<file path="src/rtl/ctrl_pkg.sv">
// Shared types and constants for the Othello game controller.
package ctrl_pkg;

    localparam int BOARD_W = 128;

    typedef enum logic [2:0] {
        IDLE        = 3'd0,
        AI_CALC     = 3'd1,
        AI_PLACE    = 3'd2,
        WAIT_PLAYER = 3'd3,
        GAMEOVER    = 3'd4
    } state_t;

    typedef enum logic [1:0] {
        EMPTY = 2'b00,
        AI    = 2'b01,
        HUMAN = 2'b10
    } cell_t;

    localparam logic [1:0] MODE_EASY   = 2'd0;
    localparam logic [1:0] MODE_NORMAL = 2'd1;
    localparam logic [1:0] MODE_HARD   = 2'd2;
    localparam logic [1:0] MODE_2P     = 2'd3;

    // True when the board is full once cell idx has been filled.
    function automatic logic full_with(input logic [BOARD_W-1:0] board, input logic [5:0] idx);
        logic full;
        full = 1'b1;
        for (int unsigned i = 0; i < 64; i++) begin
            if (board[{i[5:0], 1'b0} +: 2] == EMPTY && i[5:0] != idx)
                full = 1'b0;
        end
        return full;
    endfunction

endpackage

</file>
<file path="src/rtl/ctrl_ai_scan.sv">
// Raster-order move scanner: one cell per cycle, neighbour scoring per mode,
// max tracking with lowest-index tie break; empty board yields (3,3).
module ctrl_ai_scan
    import ctrl_pkg::*;
(
    input  logic               clk,
    input  logic               rst,
    input  logic [BOARD_W-1:0] board,
    input  logic [1:0]         mode,
    input  logic               start,
    input  logic               abort,
    output logic [2:0]         best_row,
    output logic [2:0]         best_col,
    output logic               done
);

    logic [5:0] idx;
    logic       busy;
    logic       best_valid;
    logic [5:0] best_idx;
    logic [3:0] best_score;

    logic [3:0] cnt_ai;
    logic [3:0] cnt_hu;
    logic [3:0] score;
    logic [3:0] nr;
    logic [3:0] nc;
    logic [1:0] nb;
    logic       cur_empty;
    logic       take;
    logic [5:0] final_idx;

    // Neighbour coordinates use a 4-bit wrap so both -1 and 8 land with bit 3 set.
    always_comb begin
        cnt_ai = '0;
        cnt_hu = '0;
        nr     = '0;
        nc     = '0;
        nb     = '0;
        for (int unsigned d = 0; d < 9; d++) begin
            if (d != 4) begin
                nr = {1'b0, idx[5:3]} + 4'(d / 3) - 4'd1;
                nc = {1'b0, idx[2:0]} + 4'(d % 3) - 4'd1;
                if (!nr[3] && !nc[3]) begin
                    nb = board[{nr[2:0], nc[2:0], 1'b0} +: 2];
                    if (nb == AI)
                        cnt_ai = cnt_ai + 4'd1;
                    if (nb == HUMAN)
                        cnt_hu = cnt_hu + 4'd1;
                end
            end
        end

        case (mode)
            MODE_EASY:   score = '0;
            MODE_NORMAL: score = cnt_ai + cnt_hu;
            default:     score = cnt_ai + {cnt_hu[2:0], 1'b0};
        endcase

        cur_empty = board[{idx, 1'b0} +: 2] == EMPTY;
        take      = cur_empty && (!best_valid || score > best_score);
        final_idx = take ? idx : best_idx;
    end

    always_ff @(posedge clk or posedge rst) begin
        if (rst) begin
            idx        <= '0;
            busy       <= 1'b0;
            best_valid <= 1'b0;
            best_idx   <= '0;
            best_score <= '0;
            best_row   <= '0;
            best_col   <= '0;
            done       <= 1'b0;
        end else if (start) begin
            idx        <= '0;
            busy       <= 1'b1;
            best_valid <= 1'b0;
            best_idx   <= '0;
            best_score <= '0;
            done       <= 1'b0;
        end else if (abort) begin
            busy <= 1'b0;
            done <= 1'b0;
        end else begin
            done <= 1'b0;
            if (busy) begin
                if (take) begin
                    best_valid <= 1'b1;
                    best_idx   <= idx;
                    best_score <= score;
                end
                idx <= idx + 6'd1;
                if (idx == 6'd63) begin
                    busy <= 1'b0;
                    done <= 1'b1;
                    if (board == '0)
                        {best_row, best_col} <= 6'd27;
                    else
                        {best_row, best_col} <= final_idx;
                end
            end
        end
    end

endmodule

</file>
<file path="src/rtl/othello_ctrl.sv">
// Othello game controller: FSM, board registers and one-step undo history.
// Define CTRL_UNDO_EN to compile in undo history and i_prestep handling.
module othello_ctrl
    import ctrl_pkg::*;
(
    input  logic               i_clk,
    input  logic               i_rst,
    input  logic [1:0]         i_mode,
    input  logic               i_start,
    input  logic               i_surrender,
    input  logic               i_prestep,
    input  logic [2:0]         i_row,
    input  logic [2:0]         i_col,
    input  logic               i_player_done,
    output logic [BOARD_W-1:0] o_board,
    output logic [2:0]         o_row,
    output logic [2:0]         o_col,
    output logic               o_aidone,
    output logic [2:0]         o_state
);

    state_t     state;
    state_t     state_n;
    logic [1:0] mode_q;
    logic       turn_hu;
    logic       two_p;

    logic [2:0] scan_row;
    logic [2:0] scan_col;
    logic       scan_done;
    logic       scan_start;
    logic       scan_abort;

    logic       clr_board;
    logic       wr_en;
    logic [5:0] wr_idx;
    cell_t      wr_val;
    logic       aidone_n;
    logic       turn_toggle;
    logic       undo_en;
    logic       undo_ok;
    logic [5:0] player_idx;
    logic [5:0] ai_idx;
    logic       player_empty;

    assign two_p        = mode_q == MODE_2P;
    assign player_idx   = {i_row, i_col};
    assign ai_idx       = {scan_row, scan_col};
    assign player_empty = o_board[{player_idx, 1'b0} +: 2] == EMPTY;
    assign scan_abort   = state != AI_CALC || i_surrender;
    assign o_state      = state;

`ifdef CTRL_UNDO_EN
    logic [5:0] hist_last;
    logic [5:0] hist_prev;
    logic [1:0] hist_cnt;

    // 1P undo removes a human+AI pair, so it needs two recorded placements.
    assign undo_ok = i_prestep && (two_p ? hist_cnt != 2'd0 : hist_cnt == 2'd2);

    always_ff @(posedge i_clk or posedge i_rst) begin
        if (i_rst) begin
            hist_last <= '0;
            hist_prev <= '0;
            hist_cnt  <= '0;
        end else if (clr_board) begin
            hist_cnt <= '0;
        end else if (wr_en) begin
            hist_prev <= hist_last;
            hist_last <= wr_idx;
            if (hist_cnt != 2'd2)
                hist_cnt <= hist_cnt + 2'd1;
        end else if (undo_en) begin
            hist_cnt <= '0;
        end
    end
`else
    logic unused_undo;
    assign undo_ok     = 1'b0;
    assign unused_undo = i_prestep ^ undo_en;
`endif

    ctrl_ai_scan u_scan (
        .clk      (i_clk),
        .rst      (i_rst),
        .board    (o_board),
        .mode     (mode_q),
        .start    (scan_start),
        .abort    (scan_abort),
        .best_row (scan_row),
        .best_col (scan_col),
        .done     (scan_done)
    );

    always_ff @(posedge i_clk or posedge i_rst) begin
        if (i_rst)
            state <= IDLE;
        else
            state <= state_n;
    end

    always_comb begin
        state_n     = state;
        clr_board   = 1'b0;
        wr_en       = 1'b0;
        wr_idx      = '0;
        wr_val      = EMPTY;
        aidone_n    = 1'b0;
        scan_start  = 1'b0;
        turn_toggle = 1'b0;
        undo_en     = 1'b0;

        if (i_start) begin
            clr_board = 1'b1;
            if (i_mode == MODE_2P) begin
                state_n = WAIT_PLAYER;
            end else begin
                state_n    = AI_CALC;
                scan_start = 1'b1;
            end
        end else begin
            case (state)
                AI_CALC: begin
                    if (i_surrender)
                        state_n = GAMEOVER;
                    else if (scan_done)
                        state_n = AI_PLACE;
                end
                AI_PLACE: begin
                    if (i_surrender) begin
                        state_n = GAMEOVER;
                    end else begin
                        wr_en    = 1'b1;
                        wr_idx   = ai_idx;
                        wr_val   = AI;
                        aidone_n = 1'b1;
                        state_n  = full_with(o_board, ai_idx) ? GAMEOVER : WAIT_PLAYER;
                    end
                end
                WAIT_PLAYER: begin
                    if (i_surrender) begin
                        state_n = GAMEOVER;
                    end else if (undo_ok) begin
                        undo_en     = 1'b1;
                        turn_toggle = two_p;
                    end else if (i_player_done && player_empty) begin
                        wr_en  = 1'b1;
                        wr_idx = player_idx;
                        wr_val = (two_p && !turn_hu) ? AI : HUMAN;
                        if (full_with(o_board, player_idx)) begin
                            state_n = GAMEOVER;
                        end else if (two_p) begin
                            turn_toggle = 1'b1;
                        end else begin
                            state_n    = AI_CALC;
                            scan_start = 1'b1;
                        end
                    end
                end
                default: ;
            endcase
        end
    end

    always_ff @(posedge i_clk or posedge i_rst) begin
        if (i_rst) begin
            o_board <= '0;
        end else if (clr_board) begin
            o_board <= '0;
        end else begin
            if (wr_en)
                o_board[{wr_idx, 1'b0} +: 2] <= wr_val;
`ifdef CTRL_UNDO_EN
            if (undo_en) begin
                o_board[{hist_last, 1'b0} +: 2] <= EMPTY;
                if (!two_p)
                    o_board[{hist_prev, 1'b0} +: 2] <= EMPTY;
            end
`endif
        end
    end

    always_ff @(posedge i_clk or posedge i_rst) begin
        if (i_rst) begin
            mode_q   <= '0;
            turn_hu  <= 1'b0;
            o_row    <= '0;
            o_col    <= '0;
            o_aidone <= 1'b0;
        end else begin
            o_aidone <= aidone_n;
            if (i_start) begin
                mode_q  <= i_mode;
                turn_hu <= 1'b0;
            end else if (turn_toggle) begin
                turn_hu <= ~turn_hu;
            end
            if (aidone_n) begin
                o_row <= scan_row;
                o_col <= scan_col;
            end
        end
    end

endmodule

</file>
<file path="config.mk">
export PLATFORM = asap7
export DESIGN_NAME = othello_ctrl
export DESIGN_NICKNAME = d
export VERILOG_FILES = /design/src/rtl/ctrl_pkg.sv /design/src/rtl/ctrl_ai_scan.sv /design/src/rtl/othello_ctrl.sv
export SDC_FILE = /design/constraint.sdc
export NUM_CORES = 1
export LEC_CHECK = 0
export ABC_AREA = 1
export ABC_CLOCK_PERIOD_IN_PS = 1390
export BUFFER_PORTS_ARGS = -buffer_cell BUFx2_ASAP7_75t_R
export CAP_MARGIN = 10
export CORE_MARGIN = 3
export CORE_UTILIZATION = 53
export CORNER = BC
export CTS_CLUSTER_SIZE = 30
export DETAILED_ROUTE_END_ITERATION = 10
export GPL_ROUTABILITY_DRIVEN = 0
export PLACE_DENSITY = 0.73
export SLEW_MARGIN = 25
export SYNTH_ARGS = -nofsm -noshare
export SYNTH_HDL_FRONTEND = slang
export SYNTH_HIERARCHICAL = 1
export SYNTH_MINIMUM_KEEP_SIZE = 0
export SYNTH_SLANG_ARGS = --single-unit
</file>
<file path="constraint.sdc">
# times in ps, capacitances in fF
create_clock -name i_clk -period 1390 [get_ports i_clk]
set_input_delay 139 -clock i_clk [delete_from_list [all_inputs] [get_ports i_clk]]
set_output_delay 139 -clock i_clk [all_outputs]
set_load 1 [all_outputs]
</file>
==> flow_summary.toml, run 1 <==
[place]
post-dp-hpwl_um = 8270
place_inst = 3006
io_buffer_count = 150

[clocking]
post_cts_resize_count = 0
cts_sinks = 166
cts_tree = "done"
clockBufferDepth = 2
clk_pin_slew_ps = 12
clk_latency_ps = 75
cts_setup_buffers = 0
root_buffer = "BUFx8"
postCtsHoldBufs = 0
cts.htree.levels = 4
cts_buffers = 17

[synth]
avgSynthCellArea_sq_um = 0.116
yosysSeqAreaShare_pct = 20.3
synth_cell_types = 44
ys.flop_type = "DFFASRHQNx1"
synth_area_sq_um = 310
synth-seq-cells = 166
ys_top_cells_by_area = "DFFASRHQNx1 20%, OAI21x1 17%, NAND2x1 9.3%"
synthArstFlopShare_pct = 100
yosys_warnings = 33
syn_inst = 2664
synth_top_area_share_pct = 20.3
synth_top_area_cell = "DFFASRHQNx1"

[timing]
finalMaxSlewViolations = 0
setup_violations = 0
timing.fmax_mhz = 1020
worst_pin_slew_ps = 292
grt_setup_unrepaired = "false"
fin_setup_tns_ps = 0
finClkSkew_ps = 19.7
slew_headroom_pct = 8.80
fin_crit_ps = 984
holdWs_ps = 38.3
hold_violations = 0
finalCritPeriodShare_pct = 70.8

[setup_path]
required_ps = 1448
cpMostUsedCell = "AOI21x1"
slowest_stage = "DFFASRHQNx1"
cp-start-kind = "flip-flop"
crit_type = "flip-flop to flip-flop"
cp.arrival_ps = 1042
critPathCaptureType = "flip-flop"
ff2ff_setup_slack_ps = 406
path_max_fanout = 49
max_stage_delay_ps = 102

[global_route]
first_global_vias = 23900
grt_pass1_wl_um = 14800
grt_max_degree = 94
grt_use_total_pct = 13.2
grt_overflow_total = 0

[die]
core_area_sq_um = 574
fp.dieW_um = 30.2
row_count = 88
dieHeight_um = 30.2
dieArea_sq_um = 911
ios = 152
initial_core_util_pct = 54.1

[min_path]
hold_path_class = "flip-flop to flip-flop"

[routing]
drc = 0
drtIter0Drc = 807
num_vias = 27700
wirelength_um = 10400
drt.antenna.violating_nets = 0
viasPerCell = 9.11
wire_per_inst_um = 3.41
drtPass1Iterations = 5

[power_and_ir_drop]
leakage_nw = 201
pwr_density_cell_nw_per_um2 = 1920
ir_drop_uv = 1030

[cells_and_area]
regArea_sq_um = 62.9
n_antenna_cell = 0
mostFrequentLayoutCell = "OAI21x1"
multi_input_area_sq_um = 217
layout.cells.non_filler = 3041
fillers = 2966
drive_gt1_share_pct = 18.0
final_cell_mix = "459 x OAI21x1, 330 x NAND2x1, 327 x INVx1, 228 x NOR2x1, 190 x AOI21x1"
fin_nets = 2872
area_growth_pct = 6.04

[outcome]
status = "finished, final reports clean"

[run]
cap_violations = 0
[per-layer routing]
metal	wire length [um]	vias to the layer above	track usage [%]
M2	3090	14800	26.8
M5	654	45	4.83
M4	1550	514	4.63
M3	5050	2948	27.7
M6	35	4	0.0605
M7	7	-	0.0799
M1	-	9361	-
[logic make-up (layout without fill, tap and decap cells)]
| kind of cell | count (synthesis) | count (layout) | share of synthesized area, % |
|---|---|---|---|
| AO/OA/AOI/OAI | 1010 | 1010 | 37.6 |
| XOR/XNOR | 11 | 11 | 0.569 |
| adder cells (fa/ha/maj) | 7 | 7 | 0.437 |
| buffers and inverters | 511 | 548 | 9.71 |
| flip-flops | 166 | 166 | 20.3 |
| other | 2 | 166 | 0.0282 |
| AND/OR/NAND/NOR | 957 | 957 | 31.4 |
[Yosys cell counts, types with 8 or more instances]
cell type,count
AND2x2,61
AND3x1,34
AND4x1,14
AO21x1,98
AO22x1,11
AOI21x1,190
AOI22x1,22
BUFx2,84
BUFx3,48
BUFx6f,15
DFFASRHQNx1,166
INVx1,329
INVx2,14
NAND2x1,330
NAND3x1,118
NOR2x1,228
NOR2x2,17
NOR3x1,14
OA211x2,127
OA21x2,54
OAI21x1,459
OAI22x1,38
OR2x2,15
OR4x1,92
OR5x1,23
XOR2x2,8
[stage by stage]
stage / utilization [%] / area (sq um) / setup WS [ps] / power, mW
2_1_floorplan: - / 317 / 715 / 0.398
3_5_place_dp: 55.8 / 320 / 432 / 0.412
6_report: 57.3 / 329 / 406 / 0.630
3_3_place_gp: 55.8 / 320 / 445 / 0.408
4_1_cts: 57.2 / 328 / 428 / 0.622
5_1_grt: 57.3 / 329 / 381 / 0.644
[sequential cells by signal (all words and copies together), names as in the netlist]
name               count
o_board              128
mode_q                 2
u_scan/busy            1
o_row                  3
u_scan/best_idx        6
turn_hu                1
o_col                  3
u_scan/best_col        3
o_state                3
u_scan/best_valid      1
u_scan/best_score      4
o_aidone               1
u_scan/idx             6
u_scan/done            1
u_scan/best_row        3
[final cells by class]
class	count	area share [%]
repair buffers	169	4.08
tie cells	166	2.21
well taps	176	1.56
flip-flops and latches	166	19.1
multi-input cells	1985	66.0
clock inverters	11	0.519
inverters	347	4.74
clock buffers	21	1.78
[final timing paths]
| path | from | to | depth (start not counted) |
|---|---|---|---|
| min in group asynchronous | i_rst | o_state[1]$_DFFE_PP0P_ | 2 |
| setup reg to reg | u_scan/idx[1]$_DFFE_PP0P_ | u_scan/best_score[3]$_DFFE_PP0P_ | 30 |
| setup / recovery | u_scan/idx[1]$_DFFE_PP0P_ | u_scan/best_score[3]$_DFFE_PP0P_ | 30 |
| max in group asynchronous | i_rst | o_board[120]$_DFFE_PP0P_ | 5 |
| hold reg to reg | u_scan/best_score[0]$_DFFE_PP0P_ | u_scan/best_score[0]$_DFFE_PP0P_ | 1 |
| hold / removal | u_scan/best_score[0]$_DFFE_PP0P_ | u_scan/best_score[0]$_DFFE_PP0P_ | 1 |
[worst max-delay path: cells and delay by family (launching register included)]
kind	cells	cell delay [ps]
AOI/OAI and AO/OA	12	256
xor gates and xnor gates	1	58
adders and majority gates	3	125
buffers and inverters	5	137
DFF	1	102
and+or+nand+nor	9	234
[power by group]
group	internal, mW	switching [mW]
Combinational	0.0799	0.224
Sequential	0.108	0.00520
Clock	0.128	0.0844
Note: power is estimated with default switching activity, not from simulation.
==> run 2: changes to the inputs <==
--- a/config.mk
+++ b/config.mk
@@ -6,7 +6,7 @@
 export NUM_CORES = 1
 export LEC_CHECK = 0
 export ABC_AREA = 1
-export ABC_CLOCK_PERIOD_IN_PS = 1390
+export ABC_CLOCK_PERIOD_IN_PS = 797
 export BUFFER_PORTS_ARGS = -buffer_cell BUFx2_ASAP7_75t_R
 export CAP_MARGIN = 10
 export CORE_MARGIN = 3
@@ -15,7 +15,7 @@
 export CTS_CLUSTER_SIZE = 30
 export DETAILED_ROUTE_END_ITERATION = 10
 export GPL_ROUTABILITY_DRIVEN = 0
-export PLACE_DENSITY = 0.73
+export PLACE_DENSITY = 0.76
 export SLEW_MARGIN = 25
 export SYNTH_ARGS = -nofsm -noshare
 export SYNTH_HDL_FRONTEND = slang
==> constraint.sdc (replaced) <==
# times in ps, capacitances in fF
create_clock -name i_clk -period 797 [get_ports i_clk]
set_input_delay 79.7 -clock i_clk [delete_from_list [all_inputs] [get_ports i_clk]]
set_output_delay 79.7 -clock i_clk [all_outputs]
set_load 1 [all_outputs]
==> run 2 against run 1 <==
Largest power group unchanged. Worst hold slack got worse by 12 ps. Clock skew decreased by 8.0 ps. Critical path depth increased by 2.
==> flow_summary.toml, run 2 (synthesized netlist as in run 1, its figures left out) <==
[timing]
finClkSkew_ps = 11.6
fin_crit_ps = 770
worst_pin_slew_ps = 206
grt_setup_unrepaired = "false"
timing.fmax_mhz = 1300
setup_violations = 0
holdWs_ps = 25.8
hold_violations = 0
slew_headroom_pct = 35.6
finalMaxSlewViolations = 0
fin_setup_tns_ps = 0
finalCritPeriodShare_pct = 96.6

[setup_path]
crit_type = "flip-flop to flip-flop"
critPathCaptureType = "flip-flop"
slowest_stage = "DFFASRHQNx1"
cpMostUsedCell = "OAI21x1"
cp-start-kind = "flip-flop"
path_max_fanout = 65
cp.arrival_ps = 820
max_stage_delay_ps = 56
required_ps = 847

[place]
place_inst = 3034
post-dp-hpwl_um = 8370
io_buffer_count = 150

[cells_and_area]
reg_top3 = "o_board x128, u_scan/best_idx x6, u_scan/idx x6"
multi_input_area_sq_um = 217
drive_gt1_share_pct = 18.7
layout.cells.non_filler = 3067
fin_nets = 2898
area_growth_pct = 7.05
n_antenna_cell = 0
mostFrequentLayoutCell = "OAI21x1"
largest_register_ffs = 128
regArea_sq_um = 62.9
largest_register = "o_board"
final_cell_mix = "459 x OAI21x1, 330 x NAND2x1, 327 x INVx1, 228 x NOR2x1, 190 x AOI21x1"
fillers = 3004

[die]
row_count = 88
core_area_sq_um = 574
initial_core_util_pct = 54.1
dieHeight_um = 30.2
dieArea_sq_um = 911
ios = 152
fp.dieW_um = 30.2

[global_route]
grt_use_total_pct = 13.2
grtUsagem3_pct = 26.1
grtUsagem4_pct = 5.42
use_m2_pct = 26.9
grt_overflow_total = 0
grt_pass1_wl_um = 14800
grt_max_degree = 77
first_global_vias = 24200
busiest_layer = "M2"

[clocking]
cts_sinks = 166
cts_tree = "done"
cts.htree.levels = 4
cts_buffers = 17
clk_pin_slew_ps = 12
postCtsHoldBufs = 0
post_cts_resize_count = 0
clockBufferDepth = 2
root_buffer = "BUFx8"
clk_latency_ps = 68
cts_setup_buffers = 0

[power_and_ir_drop]
p_int_uw = 565
ir_drop_uv = 2480
clkPwrFrac_pct = 34.3
sequentialPowerShare_pct = 17.5
power_switching_uw = 559
combPwrFrac_pct = 48.2
pwr_density_cell_nw_per_um2 = 3390
switching_share_pct = 49.7
leakage_nw = 205

[routing]
drt.antenna.violating_nets = 0
num_vias = 27700
viasPerCell = 9.04
wire_per_inst_um = 3.38
drtPass1Iterations = 4
drc = 0
wirelength_um = 10400
drtIter0Drc = 778

[min_path]
hold_path_class = "input port to flip-flop"

[outcome]
status = "finished, final reports clean"

[run]
cap_violations = 0
-- run 2: final cells by class --
cell class                 count  area share (%)
clock inverter                12           0.694
tap                          176            1.55
inverter                     347            4.69
clock buffer                  20            1.81
sequential                   166            19.0
tie                          166            2.19
timing repair buffer         195            4.76
multi-input combinational   1985            65.4
-- run 2: stage by stage --
step | power [mW] | cell area (sq um) | util [%] | setup WS, ps
finish | 1.12 | 332 | 57.9 | 27.3
global route | 1.15 | 332 | 57.9 | 11.6
CTS | 1.11 | 332 | 57.9 | 19.1
floorplan | 0.694 | 317 | - | 122
detailed placement | 0.732 | 324 | 56.4 | 24.5
global placement | 0.725 | 324 | 56.4 | 34.0
-- run 2: worst paths after layout --
kind	startpoint	end	slack, ps	depth (start not counted)
max	u_scan/idx[0]$_DFFE_PP0P_	u_scan/best_score[2]$_DFFE_PP0P_	27	32
min	i_mode[0]	mode_q[0]$_DFFE_PP0P_	26	2
max reg2reg	u_scan/idx[0]$_DFFE_PP0P_	u_scan/best_score[2]$_DFFE_PP0P_	27	32
min reg2reg	u_scan/best_score[0]$_DFFE_PP0P_	u_scan/best_score[0]$_DFFE_PP0P_	37	1
max in group asynchronous	i_rst	o_board[29]$_DFFE_PP0P_	619	3
min in group asynchronous	i_rst	mode_q[0]$_DFFE_PP0P_	33	2
-- run 2: worst max-delay path, delay by kind of cell (launching register included) --
kind | cells | cell delay, ps
AOI/OAI and AO/OA | 15 | 302
DFF | 1 | 56
and+or+nand+nor | 9 | 163
buffers and inverters | 5 | 100
adders and majority gates | 3 | 85
-- run 2: power by group through the flow --
stage	combinational [mW]	clock (mW)	sequential, mW
after floorplan	0.496	0	0.199
after global placement	0.524	0	0.201
after detailed placement	0.531	0	0.201
after CTS	0.532	0.385	0.197
after global routing	0.556	0.396	0.197
final	0.541	0.385	0.197
-- run 2: routing by layer --
metal / wire, um / up-vias / part of all wire [%]
M1: - / 9413 / -
M2: 3010 / 14700 / 29
M3: 4830 / 2994 / 47
M4: 1690 / 565 / 16
M5: 757 / 46 / 7.3
M6: 61 / 6 / 0.59
M7: 13 / - / 0.13
==> run 3: changes to the inputs <==
--- a/config.mk
+++ b/config.mk
@@ -10,12 +10,12 @@
 export BUFFER_PORTS_ARGS = -buffer_cell BUFx2_ASAP7_75t_R
 export CAP_MARGIN = 10
 export CORE_MARGIN = 3
-export CORE_UTILIZATION = 53
+export CORE_UTILIZATION = 55
 export CORNER = BC
 export CTS_CLUSTER_SIZE = 30
 export DETAILED_ROUTE_END_ITERATION = 10
 export GPL_ROUTABILITY_DRIVEN = 0
-export PLACE_DENSITY = 0.76
+export PLACE_DENSITY = 0.78
 export SLEW_MARGIN = 25
 export SYNTH_ARGS = -nofsm -noshare
 export SYNTH_HDL_FRONTEND = slang
==> run 3 against run 2 <==
Non-clock buffer count increased by 4. Sequential cell count unchanged. Die area shrank 2.9%. Total power increased by 0.42%. Core utilization increased by 1.7 points. Highest routed layer unchanged. Final area barely moved. Count of clock-buffer cells in the layout unchanged. Cell count is essentially flat. Critical path type unchanged. Combinational power rose by 1%.
==> flow_summary.toml, run 3 (synthesized netlist as in run 1, its figures left out) <==
[routing]
topRoutingLayerUsed = "M7"
wl_m3_um = 4960
wire_per_inst_um = 3.35
drt.antenna.violating_nets = 0
drtPass1Iterations = 6
dr_wl_m4_um = 1680
num_vias = 28200
wirelength_um = 10300
drtIter0Drc = 934
routedLengthm2_um = 2920
viasPerCell = 9.20
drc = 0

[power_and_ir_drop]
p_int_uw = 568
leakage_nw = 205
power_switching_uw = 560
clkPwrFrac_pct = 34.1
switching_share_pct = 49.7
pwr_density_cell_nw_per_um2 = 3400
sequentialPowerShare_pct = 17.4
combPwrFrac_pct = 48.4
ir_drop_uv = 1840

[die]
ios = 152
core_area_sq_um = 557
row_count = 87
dieHeight_um = 29.7
dieArea_sq_um = 885
fp.dieW_um = 29.7
initial_core_util_pct = 55.7

[setup_path]
cp-start-kind = "flip-flop"
crit_type = "flip-flop to flip-flop"
cpMostUsedCell = "OAI21x1"
critPathCaptureType = "flip-flop"
max_stage_delay_ps = 49
path_max_fanout = 72
required_ps = 847
slowest_stage = "DFFASRHQNx1"
cp.arrival_ps = 824

[cells_and_area]
final_cell_mix = "459 x OAI21x1, 330 x NAND2x1, 327 x INVx1, 228 x NOR2x1, 190 x AOI21x1"
n_antenna_cell = 0
largest_register_ffs = 128
drive_gt1_share_pct = 18.9
fin_nets = 2902
area_growth_pct = 7.02
largest_register = "o_board"
post-route-cell-area_sq_um = 332
reg_top3 = "o_board x128, u_scan/best_idx x6, u_scan/idx x6"
mostFrequentLayoutCell = "OAI21x1"
layout.cells.non_filler = 3069

[timing]
fin_crit_ps = 774
timing.fmax_mhz = 1290
finalCritPeriodShare_pct = 97.1
grt_setup_unrepaired = "false"
worst_pin_slew_ps = 230
setup_violations = 0
finalMaxSlewViolations = 0
hold_violations = 0
slew_headroom_pct = 28.2
holdWs_ps = 21.0
fin_setup_tns_ps = 0
finClkSkew_ps = 18.3

[min_path]
hold_path_class = "input port to flip-flop"

[global_route]
grt_max_degree = 73
grt_use_total_pct = 13.3
grt_overflow_total = 0
first_global_vias = 24100
grt_pass1_wl_um = 14700

[run]
cap_violations = 0

[place]
place_inst = 3027
place_area_sq_um = 323
io_buffer_count = 150
post-dp-hpwl_um = 8260

[outcome]
status = "finished, final reports clean"

[clocking]
cts_buffers = 17
clk_latency_ps = 71
clockBufferDepth = 2
post_cts_resize_count = 0
root_buffer = "BUFx8"
clk_pin_slew_ps = 13
cts_tree = "done"
cts_sinks = 166
cts.htree.levels = 4
## run 3: cell types whose count changed in the layout (fill, tap and decap cells not counted), moves of 2 or more
cell | previous run | this run
CKINVDCx5p33 | 4 | 0
BUFx6f | 10 | 13
BUFx3 | 34 | 36
CKINVDCx6p67 | 1 | 4
## run 3: per-stage QoR
stage | util, % | power, mW | worst slack, ps
after floorplan | - | 0.694 | 122
after global placement | 58.0 | 0.720 | 23.1
after detailed placement | 58.0 | 0.727 | 15.4
after CTS | 59.4 | 1.11 | 14.5
after global routing | 59.6 | 1.15 | 1.63
final | 59.6 | 1.13 | 23.2
## run 3: cell type report
class	count	area, sq um
flip-flops and latches	166	62.9
well taps	174	5.07
clock inverters	12	2.14
inverters	347	15.6
repair buffers	199	16.0
tie cells	166	7.26
multi-input cells	1985	217
fillers	2790	225
clock buffers	20	5.95
## run 3: worst paths after layout
check / start / to / slack (ps) / cells after the start
max: u_scan/idx[0]$_DFFE_PP0P_ / u_scan/best_row[1]$_DFFE_PP0P_ / 23 / 32
min: i_mode[0] / mode_q[0]$_DFFE_PP0P_ / 21 / 2
max reg2reg: u_scan/idx[0]$_DFFE_PP0P_ / u_scan/best_row[1]$_DFFE_PP0P_ / 23 / 32
min reg2reg: u_scan/best_score[0]$_DFFE_PP0P_ / u_scan/best_score[0]$_DFFE_PP0P_ / 37 / 1
max in group asynchronous: i_rst / o_board[43]$_DFFE_PP0P_ / 570 / 3
min in group asynchronous: i_rst / mode_q[1]$_DFFE_PP0P_ / 40 / 2
## run 3: metal layers
layer / global-route usage (%) / vias to the layer above
M7: 0.0437 / -
M6: 0 / 2
M5: 5.17 / 42
M4: 5.79 / 593
M3: 27.2 / 3313
M2: 26.6 / 14900
M1: - / 9422
## run 3: power groups by stage
| stage | Combinational, mW | Sequential, mW | Clock, mW |
|---|---|---|---|
| floorplan | 0.496 | 0.199 | 0 |
| global placement | 0.517 | 0.202 | 0 |
| CTS | 0.525 | 0.199 | 0.383 |
| global route | 0.559 | 0.197 | 0.397 |
| detailed placement | 0.524 | 0.203 | 0 |
| finish | 0.547 | 0.197 | 0.385 |
## run 3: timing repair
action | CTS | global route
hold buffers | 0 | 0
endpoints found under the setup margin | 0 | 16
setup buffers | 0 | 10
## run 3: worst max-delay path, delay by kind of cell, from the launching register on
family	cells	cell delay [ps]
AOI/OAI and AO/OA	14	284
adders and majority gates	3	85
buffers and inverters	5	91
DFF	1	49
and+or+nand+nor	10	187
